**src/rtl/fsm_ctrl_pkg.sv**
```systemverilog
// fsm_ctrl_pkg: state encoding and hit-counter saturation helper for serial_stim_ctrl.
package fsm_ctrl_pkg;
  typedef enum logic [2:0] {
    IDLE  = 3'd0,
    LOAD  = 3'd1,
    SHIFT = 3'd2,
    DRAIN = 3'd3,
    DONE  = 3'd4
  } state_e;
  localparam int CNT_W_DEF = 8;
  function automatic int unsigned cnt_max(input int unsigned w);
    return (32'd1 << w) - 32'd1;
  endfunction
  localparam int unsigned CNT_MAX = cnt_max(CNT_W_DEF);
endpackage

```
**src/rtl/rot_shreg.sv**
```systemverilog
// rot_shreg: WIDTH-bit load / rotate-left register, MSB is the serial output.
module rot_shreg #(
  parameter int WIDTH = 25
) (
  input  logic             clk,
  input  logic             rst,
  input  logic             load,
  input  logic             rot,
  input  logic [WIDTH-1:0] d,
  output logic             msb
);
  logic [WIDTH-1:0] shreg_q, shreg_d;
  always_comb
    shreg_d = load ? d : rot ? {shreg_q[WIDTH-2:0], shreg_q[WIDTH-1]} : shreg_q;
  always_ff @(posedge clk or negedge rst)
    if (!rst) shreg_q <= '0;
    else shreg_q <= shreg_d;
  assign msb = shreg_q[WIDTH-1];
endmodule

```
**src/rtl/serial_stim_ctrl.sv**
```systemverilog
// serial_stim_ctrl: rotates a test pattern into the sequence detector for N rounds
// and counts its z pulses, behind a start/busy/done handshake.
module serial_stim_ctrl
  import fsm_ctrl_pkg::*;
#(
  parameter int WIDTH = 25,
  parameter int RND_W = 4,
  parameter int CNT_W = CNT_W_DEF
) (
  input  logic             clk,
  input  logic             rst,
  input  logic             start,
  input  logic             abort,
  input  logic [WIDTH-1:0] pat_in,
  input  logic [RND_W-1:0] rounds,
  input  logic             z_in,
  output logic             x_out,
  output logic             det_rst,
  output logic             busy,
  output logic             done,
  output logic [CNT_W-1:0] hit_cnt
);
  localparam int BW = $clog2(WIDTH);
  localparam logic [CNT_W-1:0] HIT_MAX = CNT_W'(cnt_max(CNT_W));
  state_e           state_q, state_d;
  logic [BW-1:0]    bit_cnt_q, bit_cnt_d;
  logic [RND_W-1:0] rnd_cnt_q, rnd_cnt_d, rnd_lim_q, rnd_lim_d;
  logic [CNT_W-1:0] hit_cnt_q, hit_cnt_d, hit_next;
  logic             load, rot, last_bit, last_rnd;
  rot_shreg #(.WIDTH(WIDTH)) u_shreg (
    .clk  (clk),
    .rst  (rst),
    .load (load),
    .rot  (rot),
    .d    (pat_in),
    .msb  (x_out)
  );
  assign last_bit = bit_cnt_q == BW'(WIDTH - 1);
  assign last_rnd = rnd_cnt_q == rnd_lim_q - RND_W'(1);
  assign hit_next = (z_in && hit_cnt_q != HIT_MAX) ? hit_cnt_q + CNT_W'(1) : hit_cnt_q;
  always_comb begin
    state_d   = state_q;
    bit_cnt_d = bit_cnt_q;
    rnd_cnt_d = rnd_cnt_q;
    rnd_lim_d = rnd_lim_q;
    hit_cnt_d = hit_cnt_q;
    load      = 1'b0;
    rot       = 1'b0;
    if (abort) state_d = IDLE;
    else
      case (state_q)
        IDLE: state_d = start ? LOAD : IDLE;
        LOAD: begin
          load      = 1'b1;
          rnd_lim_d = (rounds == '0) ? RND_W'(1) : rounds;
          bit_cnt_d = '0;
          rnd_cnt_d = '0;
          hit_cnt_d = '0;
          state_d   = SHIFT;
        end
        SHIFT: begin
          rot       = 1'b1;
          bit_cnt_d = last_bit ? '0 : bit_cnt_q + BW'(1);
          rnd_cnt_d = last_bit ? rnd_cnt_q + RND_W'(1) : rnd_cnt_q;
          hit_cnt_d = hit_next;
          state_d   = (last_bit && last_rnd) ? DRAIN : SHIFT;
        end
        DRAIN: begin
          hit_cnt_d = hit_next;
          state_d   = DONE;
        end
        default: state_d = IDLE;
      endcase
  end
  always_ff @(posedge clk or negedge rst)
    if (!rst) begin
      state_q   <= IDLE;
      bit_cnt_q <= '0;
      rnd_cnt_q <= '0;
      rnd_lim_q <= '0;
      hit_cnt_q <= '0;
    end else begin
      state_q   <= state_d;
      bit_cnt_q <= bit_cnt_d;
      rnd_cnt_q <= rnd_cnt_d;
      rnd_lim_q <= rnd_lim_d;
      hit_cnt_q <= hit_cnt_d;
    end
  assign det_rst = !(state_q == SHIFT || state_q == DRAIN);
  assign busy    = state_q == LOAD || state_q == SHIFT || state_q == DRAIN;
  assign done    = state_q == DONE;
  assign hit_cnt = hit_cnt_q;
endmodule

```
**config.mk**
```make
export PLATFORM = ihp-sg13g2
export DESIGN_NAME = serial_stim_ctrl
export DESIGN_NICKNAME = d
export VERILOG_FILES = /design/src/rtl/fsm_ctrl_pkg.sv /design/src/rtl/rot_shreg.sv /design/src/rtl/serial_stim_ctrl.sv
export SDC_FILE = /design/constraint.sdc
export NUM_CORES = 1
export LEC_CHECK = 0
export ABC_AREA = 1
export ABC_CLOCK_PERIOD_IN_PS = 2650
export BUFFER_PORTS_ARGS = -buffer_cell sg13g2_buf_1
export CAP_MARGIN = 20
export CORE_MARGIN = 35
export CORE_UTILIZATION = 56
export CTS_CLUSTER_DIAMETER = 100
export CTS_CLUSTER_SIZE = 6
export DETAILED_ROUTE_END_ITERATION = 8
export PLACE_DENSITY = 0.81
export SLEW_MARGIN = 20
export SYNTH_ARGS = -nofsm -noshare
export SYNTH_HDL_FRONTEND = slang
export SYNTH_SLANG_ARGS = --single-unit
```
**constraint.sdc**
```tcl
create_clock -name clk -period 2.65 [get_ports clk]
set_clock_uncertainty 0.15 [all_clocks]
set_input_delay 0.53 -clock clk [delete_from_list [all_inputs] [get_ports clk]]
set_output_delay 0.53 -clock clk [all_outputs]
set_load 0.02 [all_outputs]
```
## Word-level counts from Yosys, hierarchy flattened

Index checks and enable logic that the tools add are counted.

- Mux-type cells: 17
- Equality and inequality tests: 9
- Reductions and logical operators: 16
- $add $sub $neg: 4
- Bitwise gates (word level): 1

Operators with widths:

| kind | count |
|---|---|
| $mux 25 | 2 |
| $pmux 8 s2 | 1 |
| $pmux 3 s4 | 1 |
| $pmux 5 s2 | 1 |
| $add 8x1->8 const B | 1 |
| $mux 4 | 2 |
| $mux 8 | 1 |
| $ne 8x8->1 const B | 1 |
| $pmux 4 s2 | 1 |
| $eq 3x2->1 const B | 2 |
| $mux 1 | 6 |
| $reduce_and 3->1 | 2 |
| $reduce_bool 2->1 | 3 |
| $add 5x1->5 const B | 1 |
| $eq 5x5->1 const B | 1 |
| $mux 5 | 1 |
| $add 4x1->4 const B | 1 |
| $eq 4x4->1 | 1 |
| $logic_not 4->1 | 1 |
| $reduce_and 2->1 | 2 |
| $sub 4x1->4 const B | 1 |
| $eq 3x1->1 const B | 1 |
| $eq 3x3->1 const B | 1 |
| $logic_not 3->1 | 1 |
| 8 further kinds | 11 |

- Bits in registers: 49
- Logic and storage cells: 53

## Logic depth before layout (Yosys ltp)

Gate-level depths: netlist (run 1).

- Depth in word-level cells: 6
- Depth in mapped cells: 9

## By module

Synthesis (run 1) repeated with hierarchy kept, for this count alone.

- Cells, all modules: 298
- Area total of the unflattened synthesis: 4525.1 µm²

Modules (own cells, without submodules):

| module | cells each | instances | seq. area each (µm²) | area an instance (µm²) |
|---|---|---|---|---|
| serial_stim_ctrl | 161 | 1 | 1175.7 | 2331.5 |
| rot_shreg | 137 | 1 | 1224.7 | 2193.6 |

## Worst setup path before layout (run 1)

Ideal clock, no wire load.

- Path kind: input port to flip-flop
- Start: in abort
- End: reg hit_cnt_q[7], in the netlist hit_cnt[7]
- Arrival time: 1140 ps
- Stages on the path: 4
- Path slack: 1240 ps
- Data required time: 2380 ps
- Cells stage by stage: nor3_1 -> nand2_2 -> nand2_1 -> nand2_1

- Word-level cells in the longest chain between the ends: 2

Ends and longest elaborated chain:

| item | line | RTL |
|---|---|---|
| from (decl) | serial_stim_ctrl.sv:13 | `input logic abort,` |
| $not 1->1 (no source line) | n/a |  |
| $reduce_and 3->1 (no source line) | n/a |  |
| to (signal assigned) | serial_stim_ctrl.sv:87 | `hit_cnt_q <= hit_cnt_d;` |
| to (decl) | serial_stim_ctrl.sv:28 | `logic [CNT_W-1:0] hit_cnt_q, hit_cnt_d, hit_next;` |

Every way passes these cells.
A chain may end at the register's enable or synchronous reset.

## Worst setup path after layout (run 1)

- Start: reg state_q[0]
- End: reg u_shreg.shreg_q[5]

- Word-level cells in the longest chain between the ends: 4

Ends and longest elaborated chain:

| item | line | RTL |
|---|---|---|
| from (decl) | serial_stim_ctrl.sv:25 | `state_e state_q, state_d;` |
| from (signal assigned) | serial_stim_ctrl.sv:83 | `state_q <= state_d;` |
| $eq 3x1->1 / $eq 3x2->1 (equally long branches) | serial_stim_ctrl.sv:51 | `case (state_q)` |
| $mux 1 | serial_stim_ctrl.sv:51 |  |
| $mux 1 | serial_stim_ctrl.sv:49 | `if (abort) state_d = IDLE;` |
| $mux 25 / $reduce_bool 2->1 (equally long branches) | n/a |  |
| to (signal assigned) | rot_shreg.sv:17 | `else shreg_q <= shreg_d;` |
| to (decl) | rot_shreg.sv:12 | `logic [WIDTH-1:0] shreg_q, shreg_d;` |

Several ways; a longest one is shown, not always the timed one.

==> summary.md, run 1 <==
| Metric | Value |
|---|---|
| I/O Pins | 46 |
| Sequential-to-total area share from yosys stat | 0.516 |
| Critical Path Max Stage Delay | 0.23 ns |
| Cts hold-fix bufs | 0 |
| Ys flop type | dfrbpq_1 |
| Final period utilization | 0.617 |
| Most frequent CP cell | buf_1 |
| Area of the mapped netlist | 4650 sq um |
| Tap cells | 0 |
| DP Wirelength | 6.53 mm |
| Postcts setup bufs | 0 |
| First-pass GRT wire length | 12.8 mm |
| Die Width | 161 um |
| Drt wl/cell | 21.3 um |
| Clock sinks | 49 |
| Fill count | 433 |
| Sequential share of power | 0.696 |
| Largest net degree at the start of global routing | 9 |
| Mapped Nets | 335 |
| Root buffer selected by CTS | buf_4 |
| Initial antenna violation count | 0 |
| CTS H-Tree Depth | 3 |
| Slew margin rel. | 0.885 |
| Final TNS setup | 0 ns |
| Die area | 26000 sq um |
| DRT iter0 DRCs | 74 |
| Yosys warns | 1 |
| Clock share of power | 0.140 |
| Inserted Diodes | 0 |
| Clock transition at path regs | 0.05 ns |
| Sw Ratio | 0.217 |
| Effective utilization at floorplan | 0.590 |
| CTS Buf Count | 9 |
| IO Port Bufs | 45 |
| Util after Layout | 0.651 |
| GP Congestion | 0.515 |
| Syn Area/Cell | 15.4 sq um |
| Synth Register Bits | 49 |
| CP Cell Sequence | inv_4 > nor3_2 > inv_4 > a21oi_2 > inv_1 > buf_1 > buf_1 > buf_1 > a21oi_1 > a22oi_1 |
| Final ANT Viol Nets | 0 |
| Max-fanout violation count | 0 |
| Final Hold Vio Count | 0 |
| Crit end category | register |
| Core area | 7890 sq um |
| Row count | 23 |
| Distinct cells, synth | 28 |
| WL final | 8.00 mm |
| Status | finished clean |
| Critical path fanouts, max | 8 |
| Min-Delay Path Class | reg2reg |
| Least-Margin Pin Slew | 0.288 ns |
| DRC viols | 0 |
| Vias in the first global route | 2199 |
| RSZ-0062 raised after global routing | false |
| CP max-delay cell | nor3_2 |
| Pint | 1.61 mW |
| PD cells | 400 nW/um^2 |
| WP data arrival | 1.58 ns |
| CTS max path bufs | 2 |
| Multi-input logic area | 1770 sq um |
| Vias/cell | 5.52 |
| Max_cap viols | 0 |
| Final Critical Period | 1.63 ns |
| Leakage | 190 nW |
| Buf+Inv Stages, Crit Path | 6 |
| Via Count | 2069 |
| Layout Nets | 404 |
| All-Layer GR Usage | 0.0424 |
| Combinational share of power | 0.165 |
| CP required | 2.60 ns |
| Top Family by Delay on Critical Path | buffers and inverters |
| Storage cell area | 2400 sq um |
| Max Fclk | 612 MHz |
| Pins Over Slew Limit | 0 |
| TritonCTS clock tree | done |
| P_sw | 0.445 mW |
| Area growth, synth to finish | 10.4% |
| IR drop worst, VDD | 3.87 mV |
| Fraction of final layout cells sized beyond drive strength 1 | 0.0693 |
| Worst skew pair latency | 0.22 ns |
| Resized Gates After CTS | 0 |
| Die Height | 161 um |
| Setup violators final | 0 |
| Post-synthesis cell count | 301 |
| DRT Pass-1 Iters | 4 |
| Gr ovfl total | 0 |
| Setup CP Type | reg2reg |
| Startpoint class of the critical path | register |
==> cells in the mapped netlist, types with 3 or more instances <==
master	instances	area, sq um
nand2_1	50	363
dfrbpq_1	49	2400
inv_1	44	240
nor2_1	26	189
a21oi_1	24	218
a22oi_1	20	217
o21ai_1	17	154
nand3_1	14	127
nor3_1	12	109
buf_8	6	142
xnor2_1	6	87.1
buf_2	4	36.3
nand2_2	4	43.5
nor3_2	4	65.3
a21oi_2	3	43.5
==> per-stage QoR <==
stage | setup slack (ns) | area, sq um | power, mW | instances | hold slack, ns
6_report | 1.02 | 5130 | 2.05 | 375 | 0.147
5_1_grt | 0.862 | 5130 | 2.16 | 375 | 0.169
4_1_cts | 1.01 | 5130 | 2.07 | 375 | 0.154
3_5_place_dp | 0.903 | 4970 | 1.78 | 359 | 0.138
3_3_place_gp | 0.933 | 4970 | 1.77 | 359 | 0.131
2_1_floorplan | 1.24 | 4650 | 1.67 | 301 | 0.114
==> power by group through the flow <==
stage | clock network [mW] | logic (mW) | registers [mW]
final | 0.287 | 0.338 | 1.43
after detailed placement | 0 | 0.341 | 1.44
after floorplan | 0 | 0.238 | 1.43
after global routing | 0.322 | 0.386 | 1.45
after global placement | 0 | 0.329 | 1.44
after CTS | 0.299 | 0.343 | 1.43
==> cells by family (layout without fill, tap and decap cells) <==
logic type,count (synthesis),count (layout),synth area share
flip-flops,49,49,0.516
XOR/XNOR,7,7,0.0219
AO/OA/AOI/OAI,65,65,0.139
AND/OR/NAND/NOR,119,119,0.212
buffers and inverters,59,133,0.103
multiplexers,2,2,0.00780
==> cells in the final DEF (no fill, tap or decap), types with 3 or more instances in the layout <==
| master | netlist | layout |
|---|---|---|
| a21oi_1 | 24 | 24 |
| buf_1 | 0 | 68 |
| nor2_1 | 26 | 26 |
| nand2_1 | 50 | 50 |
| nor3_1 | 12 | 12 |
| dfrbpq_1 | 49 | 49 |
| a22oi_1 | 20 | 20 |
| a21oi_2 | 3 | 3 |
| buf_4 | 1 | 10 |
| nand3_1 | 14 | 14 |
| xnor2_1 | 6 | 6 |
| o21ai_1 | 17 | 17 |
| nor3_2 | 4 | 4 |
| nand2_2 | 4 | 4 |
| inv_1 | 44 | 51 |
==> final cells by class <==
| class | instances | share of cell area |
|---|---|---|
| flip-flops and latches | 49 | 0.467 |
| inverters | 48 | 0.0558 |
| repair buffers | 69 | 0.0989 |
| clock inverters | 7 | 0.00742 |
| multi-input cells | 193 | 0.345 |
| clock buffers | 9 | 0.0254 |
==> state kept, by name (all words and copies together) (netlist names) <==
| name | cells |
|---|---|
| u_shreg.shreg_q | 25 |
| hit_cnt | 8 |
| bit_cnt_q | 5 |
| rnd_cnt_q | 4 |
| rnd_lim_q | 4 |
| state_q | 3 |
==> final timing paths <==
check	from	cells past startpoint	endpoint	slack (ns)
setup / recovery	state_q[0]	10	u_shreg.shreg_q[5]	1.02
hold / removal	u_shreg.shreg_q[18]	2	u_shreg.shreg_q[18]	0.15
setup reg to reg	state_q[0]	10	u_shreg.shreg_q[5]	1.02
hold reg to reg	u_shreg.shreg_q[18]	2	u_shreg.shreg_q[18]	0.15
max in group asynchronous	rst	3	hit_cnt[2]	1.44
min in group asynchronous	rst	1	u_shreg.shreg_q[0]	0.49
==> tightest hold or removal path, cell delays in order, from the launching register on <==
cell	delay, ns
dfrbpq_1	0.18
nand2_1	0.04
o21ai_1	0.04
==> routing by layer <==
layer   global-route usage  share of wire  wire length, um
Metal4                   0          0.016              132
Metal2              0.0994           0.51             4100
Metal5                   0              0                0
Metal3              0.0726           0.47             3770
Power figures use the tool's default switching activity.
==> run 2, diff against run 1 <==
- ABC_CLOCK_PERIOD_IN_PS: 2650 -> 1400
- CORE_UTILIZATION: 56 -> 51
- PLACE_DENSITY: 0.81 -> 0.78
- clock period: 2.65 -> 1.4 ns (I/O delays scaled with it)
==> summary.md, run 2 (same netlist as run 1, synthesis figures left out) <==
| Metric | Value |
|---|---|
| Gr ovfl total | 0 |
| Reg-to-Reg Start | hit_cnt[1] |
| IO Port Bufs | 45 |
| Final Critical Period | 1.37 ns |
| Final ANT Viol Nets | 0 |
| Reg2reg end | hit_cnt[2] |
| IR drop worst, VDD | 5.18 mV |
| Setup crit end | hit_cnt[2] |
| Setup CP Type | reg2reg |
| WL Metal4 | 148 um |
| Row count | 24 |
| Least-Margin Pin Slew | 0.231 ns |
| Biggest register | u_shreg.shreg_q |
| Max Fclk | 732 MHz |
| Fraction of final layout cells sized beyond drive strength 1 | 0.101 |
| Commonest cells after routing, fill and taps aside | buf_1, inv_1, nand2_1 |
| Max_cap viols | 0 |
| Clock sinks | 49 |
| Vias/cell | 5.57 |
| Die area | 27400 sq um |
| Layout Nets | 417 |
| Status | finished clean |
| I/O Pins | 46 |
| CTS Buf Count | 9 |
| All-Layer GR Usage | 0.0449 |
| Reg2Reg Setup Slack | 0.03 ns |
| Util after Layout | 0.611 |
| Via Count | 2161 |
| Final Hold Vio Count | 0 |
| Effective utilization at floorplan | 0.539 |
| First-pass GRT wire length | 13.9 mm |
| CP required | 1.37 ns |
| Final Instance Count excl. Fillers | 388 |
| Commonest non-fill, non-tap cell in the layout | buf_1 |
| Largest register FFs | 25 |
| Initial antenna violation count | 0 |
| TritonCTS clock tree | done |
| Die Width | 165 um |
| Critical path fanouts, max | 6 |
| Final period utilization | 0.976 |
| CTS max path bufs | 2 |
| Worst skew pair latency | 0.23 ns |
| Crit end category | register |
| DRT Metal2 WL | 4.49 mm |
| Setup violators final | 0 |
| DP Wirelength | 6.91 mm |
| Root buffer selected by CTS | buf_4 |
| PD cells | 749 nW/um^2 |
| Final TNS setup | 0 ns |
| DRC viols | 0 |
| CTS H-Tree Depth | 3 |
| CP Launch Point | hit_cnt[1] |
| Leakage | 237 nW |
| Vias in the first global route | 2284 |
| DRT iter0 DRCs | 91 |
| Area growth, synth to finish | 13.3% |
| Post-Place Cells | 368 |
| DRT Pass-1 Iters | 4 |
| Cts hold-fix bufs | 0 |
| Clock transition at path regs | 0.05 ns |
| Metal3 Wirelength | 4.02 mm |
| WL final | 8.65 mm |
| Startpoint class of the critical path | register |
| WP data arrival | 1.33 ns |
| Slew margin rel. | 0.908 |
| Min-Delay Path Class | in2reg |
| Drt wl/cell | 22.3 um |
| R2R cell count | 8 |
| Inserted Diodes | 0 |
| Core area | 8620 sq um |
| GP Congestion | 0.503 |
| Tap cells | 0 |
| Die Height | 165 um |
| Max-fanout violation count | 0 |
| Pins Over Slew Limit | 0 |
| Largest net degree at the start of global routing | 9 |
-- run 2: changes by cell type in the layout (fill, tap and decap cells not counted) --
cell,before,now
inv_1,51,50
buf_1,68,69
buf_8,0,1
inv_2,1,2
buf_2,0,11
-- run 2: worst max-delay path: stages (launching register included) --
cell and delay (ns):
dfrbpq_1 0.22, nand3_1 0.15, nor3_2 0.17, nand4_1 0.16
nand2_1 0.09, nand2_2 0.08, buf_1 0.14, nand3_1 0.06
nand2_1 0.06
-- run 2: final cells by class --
| type | count | area [sq um] |
|---|---|---|
| Sequential cell | 49 | 2400 |
| Inverter | 48 | 288 |
| Clock buffer | 9 | 131 |
| Timing Repair Buffer | 82 | 639 |
| Fill cell | 450 | 3350 |
| Multi-Input combinational cell | 193 | 1770 |
| Clock inverter | 7 | 38.1 |
-- run 2: through the flow --
stage | area, sq um | hold WS (ns) | power (mW) | setup WS, ns
floorplan | 4650 | 0.114 | 3.17 | 0.125
global placement | 5060 | 0.130 | 3.36 | 0.125
detailed placement | 5060 | 0.136 | 3.40 | 0.0922
CTS | 5230 | 0.0485 | 3.97 | 0.0761
global route | 5270 | 0.0471 | 4.14 | -0.0617
finish | 5270 | 0.0614 | 3.94 | 0.0342
-- run 2: report_power, final --
part           internal [mW]  total [mW]  switching (mW)
Clock                  0.252       0.562           0.310
Sequential              2.51        2.70           0.189
Combinational          0.292       0.678           0.386
-- run 2: how the worst min path moves through the flow --
stage	startpoint	end	cells past startpoint
after floorplan	bit_cnt_q[2]	bit_cnt_q[2]	2
after global placement	bit_cnt_q[2]	bit_cnt_q[2]	2
after detailed placement	u_shreg.shreg_q[18]	u_shreg.shreg_q[18]	2
after CTS	pat_in[9]	u_shreg.shreg_q[9]	3
after global routing	pat_in[9]	u_shreg.shreg_q[9]	3
final	pat_in[16]	u_shreg.shreg_q[16]	3
-- run 2: layer usage --
metal | part of all wire | track usage | vias up
Metal2 | 0.52 | 0.108 | 926
Metal1 | - | - | 1201
Metal5 | 0 | 0 | -
Metal4 | 0.017 | 0 | 0
Metal3 | 0.46 | 0.0752 | 34
-- run 2: repair_timing --
action	in CTS	in global routing
resized for setup	0	5
endpoints found under the setup margin	0	20
hold endpoints to repair	0	0
setup buffers	0	4
==> run 3, diff against run 2 <==
- BUFFER_PORTS_ARGS: -buffer_cell sg13g2_buf_1 -> -buffer_cell sg13g2_buf_2
==> summary.md, run 3 (same netlist as run 1, synthesis figures left out) <==
| Metric | Value |
|---|---|
| CP max-delay cell | dfrbpq_1 |
| All-Layer GR Usage | 0.0441 |
| Post-placement cell area | 5130 sq um |
| Gr ovfl total | 0 |
| Setup violators final | 0 |
| IR drop worst, VDD | 4.68 mV |
| Commonest non-fill, non-tap cell in the layout | buf_2 |
| Effective utilization at floorplan | 0.539 |
| Critical Path Max Stage Delay | 0.22 ns |
| GP Congestion | 0.505 |
| Drt wl/cell | 22.5 um |
| Tap cells | 0 |
| Final Instance Count excl. Fillers | 387 |
| CP required | 1.35 ns |
| Pins Over Slew Limit | 0 |
| DRC viols | 0 |
| Hold Path Origin | rounds[2] |
| Core area | 8620 sq um |
| Max-fanout violation count | 0 |
| Final instance area | 5330 sq um |
| IO Port Bufs | 45 |
| Die Width | 165 um |
| Clock sinks | 49 |
| DRT iter0 DRCs | 140 |
| TritonCTS clock tree | done |
| Row count | 24 |
| Final Hold Vio Count | 0 |
| Fraction of final layout cells sized beyond drive strength 1 | 0.214 |
| Least-Margin Pin Slew | 0.227 ns |
| Root buffer selected by CTS | buf_4 |
| CTS max path bufs | 2 |
| Setup CP Type | reg2reg |
| Leakage | 234 nW |
| Initial antenna violation count | 0 |
| WP data arrival | 1.28 ns |
| Reg-to-Reg Start | state_q[0] |
| First-pass GRT wire length | 13.3 mm |
| CP Cell Sequence | inv_4 > nor3_2 > inv_4 > nor2_2 > buf_1 > buf_2 > nand2_1 > a22oi_1 |
| Clock transition at path regs | 0.05 ns |
| Commonest cells after routing, fill and taps aside | buf_2, inv_1, nand2_1 |
| Final Critical Period | 1.33 ns |
| Final period utilization | 0.949 |
| Vias/cell | 5.65 |
| DRT Pass-1 Iters | 4 |
| Biggest register | u_shreg.shreg_q |
| Layout Nets | 416 |
| Min-Delay Path Class | in2reg |
| Buf+Inv Stages, Crit Path | 4 |
| Slew margin rel. | 0.910 |
| PD cells | 745 nW/um^2 |
| Vias in the first global route | 2152 |
| CP Launch Point | state_q[0] |
| WL final | 8.70 mm |
| Final ANT Viol Nets | 0 |
| Max Fclk | 752 MHz |
| Tot Pwr | 3.97 mW |
| Crit end category | register |
| CTS H-Tree Depth | 3 |
| Startpoint class of the critical path | register |
| Die Height | 165 um |
| Post-Place Cells | 370 |
| Critical path fanouts, max | 8 |
| Via Count | 2187 |
| Status | finished clean |
| Die area | 27400 sq um |
| Inserted Diodes | 0 |
| Worst skew pair latency | 0.23 ns |
| Largest register FFs | 25 |
| Most frequent CP cell | inv_4 |
| Max_cap viols | 0 |
| Area growth, synth to finish | 14.5% |
| Largest net degree at the start of global routing | 9 |
| CTS Buf Count | 9 |
| DP Wirelength | 6.96 mm |
| Top Family by Delay on Critical Path | buffers and inverters |
| Fill count | 455 |
| I/O Pins | 46 |
run 3: report_power, final:
group | internal, mW | switching [mW]
clock network | 0.252 | 0.310
logic | 0.312 | 0.386
registers | 2.52 | 0.189
run 3: metrics by stage:
step	utilization	TNS [ns]	setup WS [ns]	hold slack [ns]
4_1_cts	0.614	0	0.0210	0.0530
5_1_grt	0.618	-0.00479	-0.00479	0.0511
3_5_place_dp	0.595	0	0.0391	0.136
6_report	0.618	0	0.0708	0.0635
3_3_place_gp	0.595	0	0.102	0.131
2_1_floorplan	-	0	0.125	0.114
run 3: worst register-to-register path, delay by kind of cell (launching register included):
kind                   cells  stage delay (ns)
AND/OR/NAND/NOR            3             0.33
buffers and inverters      4             0.40
flip-flops                 1             0.22
AO/OA/AOI/OAI              1             0.10
run 3: final timing paths:
check | end | slack [ns] | cells past startpoint
setup / recovery | u_shreg.shreg_q[10] | 0.07 | 8
min in group asynchronous | bit_cnt_q[3] | 0.12 | 1
hold / removal | rnd_lim_q[2] | 0.06 | 3
max in group asynchronous | u_shreg.shreg_q[16] | 0.58 | 3
hold reg to reg | bit_cnt_q[2] | 0.15 | 2
setup reg to reg | u_shreg.shreg_q[10] | 0.07 | 8
run 3: per-layer routing:
metal	wire (um)	GRT usage
Metal4	113	0
Metal2	4530	0.108
Metal5	0	0
Metal3	4050	0.0717
run 3: layout make-up:
| type | count | area [sq um] | share of cell area |
|---|---|---|---|
| clock buffers | 9 | 131 | 0.0245 |
| clock inverters | 7 | 38.1 | 0.00716 |
| inverters | 48 | 288 | 0.0542 |
| multi-input cells | 193 | 1770 | 0.333 |
| repair buffers | 81 | 691 | 0.130 |
| flip-flops and latches | 49 | 2410 | 0.452 |
run 3: what timing repair did:
item	in CTS	in global routing
endpoints found under the setup margin	0	30
setup buffers	0	1
gates resized for setup	0	9
hold buffers	0	0
